===== config.mk =====
export PLATFORM = ihp-sg13g2
export DESIGN_NAME = add_arbiter
export DESIGN_NICKNAME = d
export VERILOG_FILES = /design/src/rtl/add_arbiter.sv
export SDC_FILE = /design/constraint.sdc
export NUM_CORES = 1
export LEC_CHECK = 0
export ABC_CLOCK_PERIOD_IN_PS = 5400
export BUFFER_PORTS_ARGS = -buffer_cell sg13g2_buf_2
export CAP_MARGIN = 0
export CORE_MARGIN = 20
export CORE_UTILIZATION = 25
export CTS_CLUSTER_SIZE = 5
export DETAILED_ROUTE_END_ITERATION = 12
export PLACE_DENSITY = 0.56
export SYNTH_ARGS = -nofsm -noshare
export SYNTH_HDL_FRONTEND = slang
export SYNTH_SLANG_ARGS = --single-unit

===== constraint.sdc =====
create_clock -name clk -period 5.4 [get_ports clk]
set_input_delay 1.35 -clock clk [delete_from_list [all_inputs] [get_ports clk]]
set_output_delay 1.35 -clock clk [all_outputs]
set_load 0.01 [all_outputs]

===== src/rtl/add_arbiter.sv =====
// Round-robin arbiter sharing one registered W-bit adder among N requesters.
// Optional signed-overflow output enabled by defining ADD_ARBITER_OVF_EN.
module add_arbiter #(
    parameter int W   = 32,
    parameter int N   = 4,
    parameter int IDW = 2
) (
    input  logic             clk,
    input  logic             rstn,
    input  logic [N-1:0]     req,
    input  logic [N*W-1:0]   in0_bus,
    input  logic [N*W-1:0]   in1_bus,
    output logic [N-1:0]     gnt,
    output logic             out_valid,
    input  logic             out_ready,
    output logic [IDW-1:0]   out_id,
    output logic [W-1:0]     out_data,
`ifdef ADD_ARBITER_OVF_EN
    output logic             out_ovf,
`endif
    output logic             busy
);

    typedef enum logic [1:0] {IDLE, CALC, HOLD} state_t;

    state_t         state_q;
    logic [IDW-1:0] ptr_q;
    logic [W-1:0]   opa_q;
    logic [W-1:0]   opb_q;
    logic [N-1:0]   gnt_q;
    logic           valid_q;
    logic [IDW-1:0] id_q;
    logic [W-1:0]   data_q;

    logic [W-1:0]   in0_arr [N];
    logic [W-1:0]   in1_arr [N];

    for (genvar gi = 0; gi < N; gi++) begin : g_unpack
        assign in0_arr[gi] = in0_bus[gi*W +: W];
        assign in1_arr[gi] = in1_bus[gi*W +: W];
    end

    // Search req starting at ptr_q and wrapping; first hit wins.
    logic           win_found_d;
    logic [IDW-1:0] win_idx_d;
    logic [IDW:0]   scan_idx;
    always_comb begin
        win_found_d = 1'b0;
        win_idx_d   = '0;
        scan_idx    = '0;
        for (int k = 0; k < N; k++) begin
            scan_idx = {1'b0, ptr_q} + (IDW+1)'(k);
            if (scan_idx >= (IDW+1)'(N)) begin
                scan_idx = scan_idx - (IDW+1)'(N);
            end
            if (!win_found_d && req[scan_idx[IDW-1:0]]) begin
                win_found_d = 1'b1;
                win_idx_d   = scan_idx[IDW-1:0];
            end
        end
    end

    logic [IDW-1:0] ptr_d;
    logic [N-1:0]   gnt_d;
    logic [W-1:0]   sum_d;
    assign ptr_d = (win_idx_d == IDW'(N-1)) ? '0 : win_idx_d + 1'b1;
    assign gnt_d = N'(1) << win_idx_d;
    assign sum_d = opa_q + opb_q;

`ifdef ADD_ARBITER_OVF_EN
    logic ovf_q;
    logic ovf_d;
    assign ovf_d = (opa_q[W-1] == opb_q[W-1]) && (sum_d[W-1] != opa_q[W-1]);
`endif

    always_ff @(posedge clk or negedge rstn) begin
        if (!rstn) begin
            state_q <= IDLE;
            ptr_q   <= '0;
            opa_q   <= '0;
            opb_q   <= '0;
            gnt_q   <= '0;
            valid_q <= 1'b0;
            id_q    <= '0;
            data_q  <= '0;
`ifdef ADD_ARBITER_OVF_EN
            ovf_q   <= 1'b0;
`endif
        end else begin
            case (state_q)
                IDLE: begin
                    if (win_found_d) begin
                        opa_q   <= in0_arr[win_idx_d];
                        opb_q   <= in1_arr[win_idx_d];
                        id_q    <= win_idx_d;
                        gnt_q   <= gnt_d;
                        ptr_q   <= ptr_d;
                        state_q <= CALC;
                    end
                end
                CALC: begin
                    gnt_q   <= '0;
                    data_q  <= sum_d;
`ifdef ADD_ARBITER_OVF_EN
                    ovf_q   <= ovf_d;
`endif
                    valid_q <= 1'b1;
                    state_q <= HOLD;
                end
                HOLD: begin
                    if (out_ready) begin
                        valid_q <= 1'b0;
                        state_q <= IDLE;
                    end
                end
                default: state_q <= IDLE;
            endcase
        end
    end

    assign gnt       = gnt_q;
    assign out_valid = valid_q;
    assign out_id    = id_q;
    assign out_data  = data_q;
    assign busy      = (state_q != IDLE);
`ifdef ADD_ARBITER_OVF_EN
    assign out_ovf   = ovf_q;
`endif

endmodule


==> results of run 1 <==
-- layout make-up --
class	count	area [sq um]
clock inverter	5	27.2
inverter	20	109
sequential	107	5240
antenna	1	5.44
clock buffer	17	749
fill	3401	35600
multi-input combinational	499	7260
timing repair buffer	374	3270
-- kinds of logic (layout without fill, tap and decap cells) --
family | after synthesis | count (layout) | share of synthesized area (%)
simple gates | 183 | 183 | 11.6
mux | 119 | 119 | 25.8
flops | 107 | 107 | 39.4
xor+xnor | 61 | 61 | 6.65
buf+inv | 87 | 416 | 6.09
other cells | 0 | 1 | 0
compound gates | 136 | 136 | 10.4
-- worst min-delay path: stages (launching register included) --
cell and delay, ns:
dfrbpq_1 0.17, nand2_1 0.03, o21ai_1 0.04
-- power groups by stage --
stage               logic, mW  clock network [mW]  registers [mW]
floorplan                1.94                   0            1.82
global placement         2.30                   0            1.94
detailed placement       2.33                   0            1.94
CTS                      2.34               0.713            1.94
global route             2.54               0.738            1.98
finish                   2.31               0.698            1.93
-- Yosys cell counts, types with 5 or more instances --
library cell / n / area share, %
nor3_1: 19 / 1.3
dfrbpq_1: 107 / 39
xor2_1: 11 / 1.2
mux4_1: 64 / 18
or3_1: 5 / 0.48
a221oi_1: 13 / 1.4
buf_8: 10 / 1.8
xnor2_1: 50 / 5.5
buf_4: 7 / 0.76
inv_1: 20 / 0.82
nand2_1: 70 / 3.8
or2_1: 8 / 0.55
o21ai_1: 78 / 5.3
buf_1: 49 / 2.7
a21o_1: 16 / 1.5
nand3_1: 20 / 1.4
a21oi_1: 21 / 1.4
and2_1: 7 / 0.48
nand2b_1: 9 / 0.61
mux2_1: 54 / 7.4
a22oi_1: 5 / 0.41
nor2_1: 27 / 1.5
-- worst paths after layout --
check / slack [ns] / to / from
min in group asynchronous: 1.28 / opa_q[20] / rstn
worst min register to register: 0.28 / out_data[0] / out_data[0]
worst min-delay path: 0.28 / out_data[0] / out_data[0]
worst max register to register: 2.98 / out_data[26] / opb_q[0]
max in group asynchronous: 3.08 / opa_q[7] / rstn
worst max-delay path: 2.17 / opb_q[14] / req[3]
-- layer usage --
layer	routed length, um	track usage, %
Metal5	0	0
Metal4	201	0
Metal3	16400	10.5
Metal2	20200	16.1
-- placed cells by master, fill, tap and decap left out --
master | Yosys | layout
nand2_1 | 70 | 70
mux2_1 | 54 | 54
nand3_1 | 20 | 20
buf_2 | 1 | 305
nand4_1 | 4 | 4
buf_8 | 10 | 1
a221oi_1 | 13 | 13
a21oi_1 | 21 | 21
mux4_1 | 64 | 64
and4_1 | 1 | 1
a21o_1 | 16 | 16
antennanp | 0 | 1
and3_1 | 4 | 4
and2_1 | 7 | 7
a21oi_2 | 2 | 2
nor4_1 | 1 | 1
buf_16 | 0 | 16
xnor2_1 | 50 | 50
nor3_1 | 19 | 19
buf_1 | 49 | 69
nor2_1 | 27 | 27
mux2_2 | 1 | 1
or3_1 | 5 | 5
nor2b_1 | 4 | 4
inv_1 | 20 | 25
or4_1 | 1 | 1
xor2_1 | 11 | 11
a22oi_1 | 5 | 5
or3_2 | 1 | 1
a21o_2 | 1 | 1
and2_2 | 1 | 1
or2_1 | 8 | 8
nand2b_1 | 9 | 9
or2_2 | 1 | 1
o21ai_1 | 78 | 78
dfrbpq_1 | 107 | 107
-- state kept, by name, summed over array words and instances (netlist names) --
register   cells
state_q        2
gnt            4
opa_q         32
opb_q         32
out_data      32
out_valid      1
out_id         2
ptr_q          2
-- metrics by stage --
step,setup slack [ns],instances
2_1_floorplan,2.75,693
3_3_place_gp,1.80,1000
3_5_place_dp,1.75,1000
4_1_cts,2.08,1022
5_1_grt,1.93,1023
6_report,2.17,1023
==> impl_metrics.yaml, run 1 <==
timing:
  hold_viol: 0
  setup_tns_ns: 0
  maxSlewViolCount: 0
  setup_viol: 0
  period_minus_slack_ns: 3.23
  relSlewSlack_pct: 64.2
  drv_fanout: 1
  hold_ws_ns: 0.281
  period_share_pct: 59.9
  clock_skew_ns: 0.00559
  rsz0062_at_grt: "false"
  fmax_ghz: 0.309
  tightest_slew_ns: 0.897
place:
  dpl.hpwl_um: 31300
  port_buffers: 302
  placed_area_sq_um: 15900
  place_congestion: 0.595
finish:
  syn_to_final_growth_pct: 25.1
  nets: 1282
  drive_gt1_share_pct: 32.2
  fin_util_pct: 31.9
  final_area_sq_um: 16700
clock_network:
  root_buffer: "buf_8"
  clockBufferDepth: 2
  worstSkewPairLatency_ns: 0.30
  cts.repair.resized: 0
  clkTransAtPathRegs_ns: 0.03
  cts_sinks: 107
  cts_setup_buffers: 0
  cts_made_buffers: 17
  tritoncts: "done"
  cts-hold-fix-buffers: 0
  htreeDepth: 4
floorplan:
  ios: 303
  die_y_um: 271
  n_tap_cell: 0
  dieArea_sq_um: 73300
  start_util_pct: 25.5
  num_rows: 60
  die-width_um: 271
  core_area_sq_um: 52300
logic_synthesis:
  yosysWarnings: 1
  synth_area_sq_um: 13300
  syn_inst: 693
  seq_area_frac_synth_pct: 39.4
  synth_top_flop_cell: "dfrbpq_1"
  ys_ff_latch: 107
  synth_cell_types: 35
  synth_nets: 956
  synth_area_per_cell_sq_um: 19.2
flow_run:
  drv_cap: 0
critical_path:
  worst_r2r_path_depth: 12
  worstPathArrival_ns: 3.42
  cp-end-kind: "flip-flop"
  path_depth: 8
  cp_cell_sequence: "buf_2 > nand2b_1 > o21ai_1 > a221oi_1 > buf_2 > buf_1 > mux4_1 > mux2_1"
  cpLargestDelayFamily: "compound AO/OA/AOI/OAI gates"
  crit_top_cell: "buf_2"
  crit_fanout: 8
  critPathSlowestCell: "a221oi_1"
  required_ns: 5.58
  critPathKind: "primary input to flip-flop"
  critPathLaunchType: "primary input"
  critPathBufInv: 3
  critPathMaxStageDelay_ns: 0.71
drt:
  ant_nets: 0
  vias_per_cell: 6.13
  drt_iter0_drc: 225
  drc: 0
  via_count: 6271
  first_pass_iters: 4
  finalWirelength_um: 36800
  wl_per_cell_um: 36.0
grt:
  grt_max_degree: 17
  track_usage_pct: 6.51
  antenna_found_initial: 1
  grt_pass1_vias: 6873
  grt-ovfl-total: 0
  grt_pass1_wl_um: 53100
power_and_ir_drop:
  p_leak_nw: 2330
  pwr-share-clk_pct: 14.1
  intPower_mw: 3.34
  vdd_drop_max_mv: 1.84
  p_sw_share_pct: 32.3
  seqPwrFrac_pct: 39.1
  p_per_area_nw_per_um2: 296
  total_power_mw: 4.93
  p_switching_mw: 1.59
  p_comb_share_pct: 46.8
status:
  violations: "fanout limit"
  status: "complete, but fails checks"
hold_path:
  hold_class: "flip-flop to flip-flop"
  min_path_cells: 2
(Power assumes the default switching activity.)
==> run 2: changes to the inputs <==
--- a/config.mk
+++ b/config.mk
@@ -5,7 +5,7 @@
 export SDC_FILE = /design/constraint.sdc
 export NUM_CORES = 1
 export LEC_CHECK = 0
-export ABC_CLOCK_PERIOD_IN_PS = 5400
+export ABC_CLOCK_PERIOD_IN_PS = 3000
 export BUFFER_PORTS_ARGS = -buffer_cell sg13g2_buf_2
 export CAP_MARGIN = 0
 export CORE_MARGIN = 20
==> constraint.sdc (replaced) <==
create_clock -name clk -period 3 [get_ports clk]
set_input_delay 0.75 -clock clk [delete_from_list [all_inputs] [get_ports clk]]
set_output_delay 0.75 -clock clk [all_outputs]
set_load 0.01 [all_outputs]
==> run 2 against run 1 <==
Worst setup slack lost 1.5 ns. The flow still finishes with violations (fanout limit). Flip-flop and latch count stayed put. Critical path depth up 4. Via count shrank 0.81%. Clock-buffer cell count unchanged. Critical endpoint is now out_data[26]. Global-route usage about the same. Largest cell class unchanged. Sequential share of layout area shrank 0.058 points. Cell area up 0.19%.
==> impl_metrics.yaml, run 2 (synthesized netlist as in run 1, its figures left out) <==
timing:
  setup_viol: 0
  timing.final.ws_setup_ns: 0.673
  period_minus_slack_ns: 2.33
  rsz0062_at_grt: "false"
  drv_fanout: 1
  tightest_slew_ns: 0.439
  maxSlewViolCount: 0
  period_share_pct: 77.6
  setup_tns_ns: 0
  relSlewSlack_pct: 82.5
  hold_ws_ns: 0.279
  fmax_ghz: 0.430
  hold_viol: 0
  clock_skew_ns: 0.0176
clock_network:
  cts-hold-fix-buffers: 0
  tritoncts: "done"
  root_buffer: "buf_8"
  cts_made_buffers: 17
  clockBufferDepth: 2
  clkTransAtPathRegs_ns: 0.03
  cts.repair.resized: 0
  htreeDepth: 4
  cts_sinks: 107
  worstSkewPairLatency_ns: 0.31
  cts_setup_buffers: 0
power_and_ir_drop:
  total_power_mw: 8.90
  p_per_area_nw_per_um2: 533
  vdd_drop_max_mv: 7.32
  p_leak_nw: 2330
drt:
  wl_per_cell_um: 35.9
  via_count: 6220
  ant_nets: 0
  drc: 0
  vias_per_cell: 6.09
  wl_metal4_um: 374
  first_pass_iters: 4
  drt_iter0_drc: 282
  wl_metal2_um: 20000
  dr_wl_metal3_um: 16300
  finalWirelength_um: 36700
grt:
  grt_pass1_vias: 6722
  grt_pass1_wl_um: 52700
  grt-ovfl-total: 0
  track_usage_pct: 6.49
  grt_max_degree: 17
  gr-usage-metal4_pct: 0
  grt_util_metal3_pct: 10.4
  antenna_found_initial: 1
  use_metal2_pct: 16.2
  grt.busiest_layer: "Metal2"
flow_run:
  drv_cap: 0
finish:
  drive_gt1_share_pct: 33.0
  final_area_sq_um: 16700
  fin_util_pct: 31.9
  nets: 1281
  fillers: 3399
  syn_to_final_growth_pct: 25.4
  fin_cells: 1021
  multi_input_area_sq_um: 7260
  diodes: 0
  layout_common_cells: "buf_2, dfrbpq_1, o21ai_1"
  regArea_sq_um: 5240
  layout_commonest_cell: "buf_2"
status:
  violations: "fanout limit"
  status: "complete, but fails checks"
floorplan:
  n_tap_cell: 0
  num_rows: 60
  die-width_um: 271
  start_util_pct: 25.5
  ios: 303
  core_area_sq_um: 52300
  dieArea_sq_um: 73300
  die_y_um: 271
place:
  placed_area_sq_um: 15900
  place_inst: 999
  post-place-ws_ns: 0.626
  dpl.hpwl_um: 31200
  port_buffers: 302
  place_congestion: 0.606
critical_path:
  critPathLaunchType: "flip-flop"
  crit_fanout: 5
  worstPathArrival_ns: 2.52
  cp-end-kind: "flip-flop"
  critPathKind: "flip-flop to flip-flop"
  required_ns: 3.19
hold_path:
  hold_class: "flip-flop to flip-flop"
[run 2: cell types whose count changed in the layout (fill, tap and decap cells not counted), sizes merged]
| cell | previous run | this run |
|---|---|---|
| antennanp | 1 | 0 |
| buf | 391 | 390 |
[run 2: worst paths after layout]
check | slack (ns) | from | depth (start not counted) | to
setup / recovery | 0.67 | opb_q[0] | 12 | out_data[26]
hold / removal | 0.28 | out_data[18] | 2 | out_data[18]
setup reg to reg | 0.67 | opb_q[0] | 12 | out_data[26]
hold reg to reg | 0.28 | out_data[18] | 2 | out_data[18]
max in group asynchronous | 1.68 | rstn | 4 | out_id[0]
min in group asynchronous | 0.71 | rstn | 1 | out_data[25]
[run 2: worst max-delay path, cell delays in order, from the launching register on]
cell and delay [ns]:
dfrbpq_1 0.22, a21o_1 0.15, a21o_2 0.15, o21ai_1 0.18, a21oi_2 0.16, a221oi_1 0.35, o21ai_1 0.22, nand4_1 0.13
a22oi_1 0.11, or4_1 0.23, a21oi_2 0.11, mux2_1 0.18, nand3_1 0.04
[run 2: metal layers]
metal,vias to the layer above,share of wire [%]
Metal2,2851,55
Metal5,-,0
Metal1,3312,-
Metal4,0,1.0
Metal3,57,44
[run 2: final cells by class]
class,count,share of cell area [%]
multi-input combinational,499,43.5
sequential,107,31.4
timing repair buffer,373,19.8
clock buffer,17,4.49
inverter,20,0.652
clock inverter,5,0.163
[run 2: where the power goes]
group | internal, mW | switching, mW
sequential | 2.98 | 0.484
clock | 0.804 | 0.429
combinational | 2.24 | 1.96
==> run 3: changes to the inputs <==
--- a/config.mk
+++ b/config.mk
@@ -5,7 +5,7 @@
 export SDC_FILE = /design/constraint.sdc
 export NUM_CORES = 1
 export LEC_CHECK = 0
-export ABC_CLOCK_PERIOD_IN_PS = 3000
+export ABC_CLOCK_PERIOD_IN_PS = 2300
 export BUFFER_PORTS_ARGS = -buffer_cell sg13g2_buf_2
 export CAP_MARGIN = 0
 export CORE_MARGIN = 20
==> constraint.sdc (replaced) <==
create_clock -name clk -period 2.3 [get_ports clk]
set_input_delay 0.575 -clock clk [delete_from_list [all_inputs] [get_ports clk]]
set_output_delay 0.575 -clock clk [all_outputs]
set_load 0.01 [all_outputs]
==> run 3 against run 2 <==
The flow still finishes with violations (fanout limit). Via count up 1.3%. Die area did not move. Critical endpoint unchanged. Register-to-register slack worse by 0.50 ns. Cell count grew 1.4%.
==> impl_metrics.yaml, run 3 (synthesized netlist as in run 1, its figures left out) <==
floorplan:
  core_area_sq_um: 52300
  die_y_um: 271
  start_util_pct: 25.5
  die-width_um: 271
  ios: 303
  num_rows: 60
  n_tap_cell: 0
  dieArea_sq_um: 73300
grt:
  grt_util_metal3_pct: 10.5
  grt-ovfl-total: 0
  grt.busiest_layer: "Metal2"
  track_usage_pct: 6.46
  grt_pass1_wl_um: 52200
  gr-usage-metal4_pct: 0
  grt_pass1_vias: 6717
  use_metal2_pct: 15.9
  antenna_found_initial: 0
  grt_max_degree: 17
timing:
  hold_ws_ns: 0.281
  period_minus_slack_ns: 2.12
  clock_skew_ns: 0.00840
  setup_tns_ns: 0
  setup_viol: 0
  fmax_ghz: 0.471
  drv_fanout: 1
  tightest_slew_ns: 0.421
  relSlewSlack_pct: 83.2
  hold_viol: 0
  period_share_pct: 92.3
  maxSlewViolCount: 0
clock_network:
  root_buffer: "buf_8"
  cts_made_buffers: 17
  htreeDepth: 4
  cts_sinks: 107
  clockBufferDepth: 2
  tritoncts: "done"
  worstSkewPairLatency_ns: 0.31
  cts-hold-fix-buffers: 0
  clkTransAtPathRegs_ns: 0.03
critical_path:
  critPathKind: "flip-flop to flip-flop"
  critPathBufInv: 1
  crit_fanout: 5
  critPathMaxStageDelay_ns: 0.23
  critPathLaunchType: "flip-flop"
  cp_cell_sequence: "a21o_1 > a21o_2 > o21ai_1 > a21oi_2 > a221oi_1 > buf_2 > or3_1 > and2_2 > a22oi_1 > or4_1 > a21oi_2 > mux2_1 > nand3_1"
  worstPathArrival_ns: 2.31
  required_ns: 2.48
  critPathSlowestCell: "or4_1"
  cpLargestDelayFamily: "compound AO/OA/AOI/OAI gates"
  cp-end-kind: "flip-flop"
  crit_top_cell: "a21oi_2"
finish:
  syn_to_final_growth_pct: 26.8
  layout_commonest_cell: "buf_2"
  nets: 1295
  diodes: 0
  layout_common_cells: "buf_2, dfrbpq_1, o21ai_1"
  drive_gt1_share_pct: 33.9
  fin_util_pct: 32.3
  fin_cells: 1035
  final_area_sq_um: 16900
power_and_ir_drop:
  intPower_mw: 7.95
  p_sw_share_pct: 32.3
  p_leak_nw: 2320
  pwr-share-clk_pct: 13.7
  p_switching_mw: 3.80
  p_comb_share_pct: 48.0
  seqPwrFrac_pct: 38.3
  vdd_drop_max_mv: 15.1
  p_per_area_nw_per_um2: 696
hold_path:
  hold_class: "flip-flop to flip-flop"
drt:
  drt_iter0_drc: 284
  finalWirelength_um: 36600
  first_pass_iters: 4
  wl_per_cell_um: 35.3
  drc: 0
  ant_nets: 0
  vias_per_cell: 6.09
  via_count: 6302
place:
  place_congestion: 0.603
  place_inst: 1006
  port_buffers: 302
  placed_area_sq_um: 16000
  dpl.hpwl_um: 30800
flow_run:
  drv_cap: 0
status:
  violations: "fanout limit"
  status: "complete, but fails checks"
[run 3: power by group through the flow]
stage	combinational [mW]	sequential [mW]	clock, mW
floorplan	4.56	4.26	0
global placement	5.61	4.51	0
detailed placement	5.64	4.53	0
CTS	5.66	4.51	1.66
global route	6.20	4.61	1.73
finish	5.64	4.50	1.61
[run 3: repair_timing]
action	in CTS	in global routing
resized for setup	0	2
setup buffers	0	7
endpoints found under the setup margin	0	8
[run 3: final timing paths]
| path | from | endpoint | slack (ns) | cells after the start |
|---|---|---|---|---|
| max | opb_q[0] | out_data[26] | 0.18 | 13 |
| min | out_data[23] | out_data[23] | 0.28 | 2 |
| max reg2reg | opb_q[0] | out_data[26] | 0.18 | 13 |
| min reg2reg | out_data[23] | out_data[23] | 0.28 | 2 |
| max in group asynchronous | rstn | out_data[1] | 1.20 | 4 |
| min in group asynchronous | rstn | opa_q[21] | 0.56 | 1 |
[run 3: area by class of cell]
class,count,area [sq um]
multi-input combinational,499,7260
sequential,107,5240
fill,3408,35400
timing repair buffer,387,3490
clock inverter,5,27.2
clock buffer,17,749
inverter,20,109
[run 3: per-layer routing]
layer,up-vias,share of wire [%],routed length (um)
Metal5,-,0,0
Metal2,2874,54,19600
Metal1,3349,-,-
Metal4,0,1.6,598
Metal3,79,45,16400
[run 3: stage by stage]
stage                     setup WS [ns]  power [mW]
after floorplan                   0.336        8.82
after global placement           0.0777        10.1
after detailed placement         0.0438        10.2
after CTS                        0.0225        11.8
after global routing           -0.00669        12.5
final                             0.177        11.8
[run 3: worst register-to-register path: stages, from the launching register on]
cell	delay (ns)
dfrbpq_1	0.21
a21o_1	0.14
a21o_2	0.16
o21ai_1	0.17
a21oi_2	0.12
a221oi_1	0.15
buf_2	0.13
or3_1	0.14
and2_2	0.14
a22oi_1	0.09
or4_1	0.23
a21oi_2	0.11
mux2_1	0.18
nand3_1	0.03
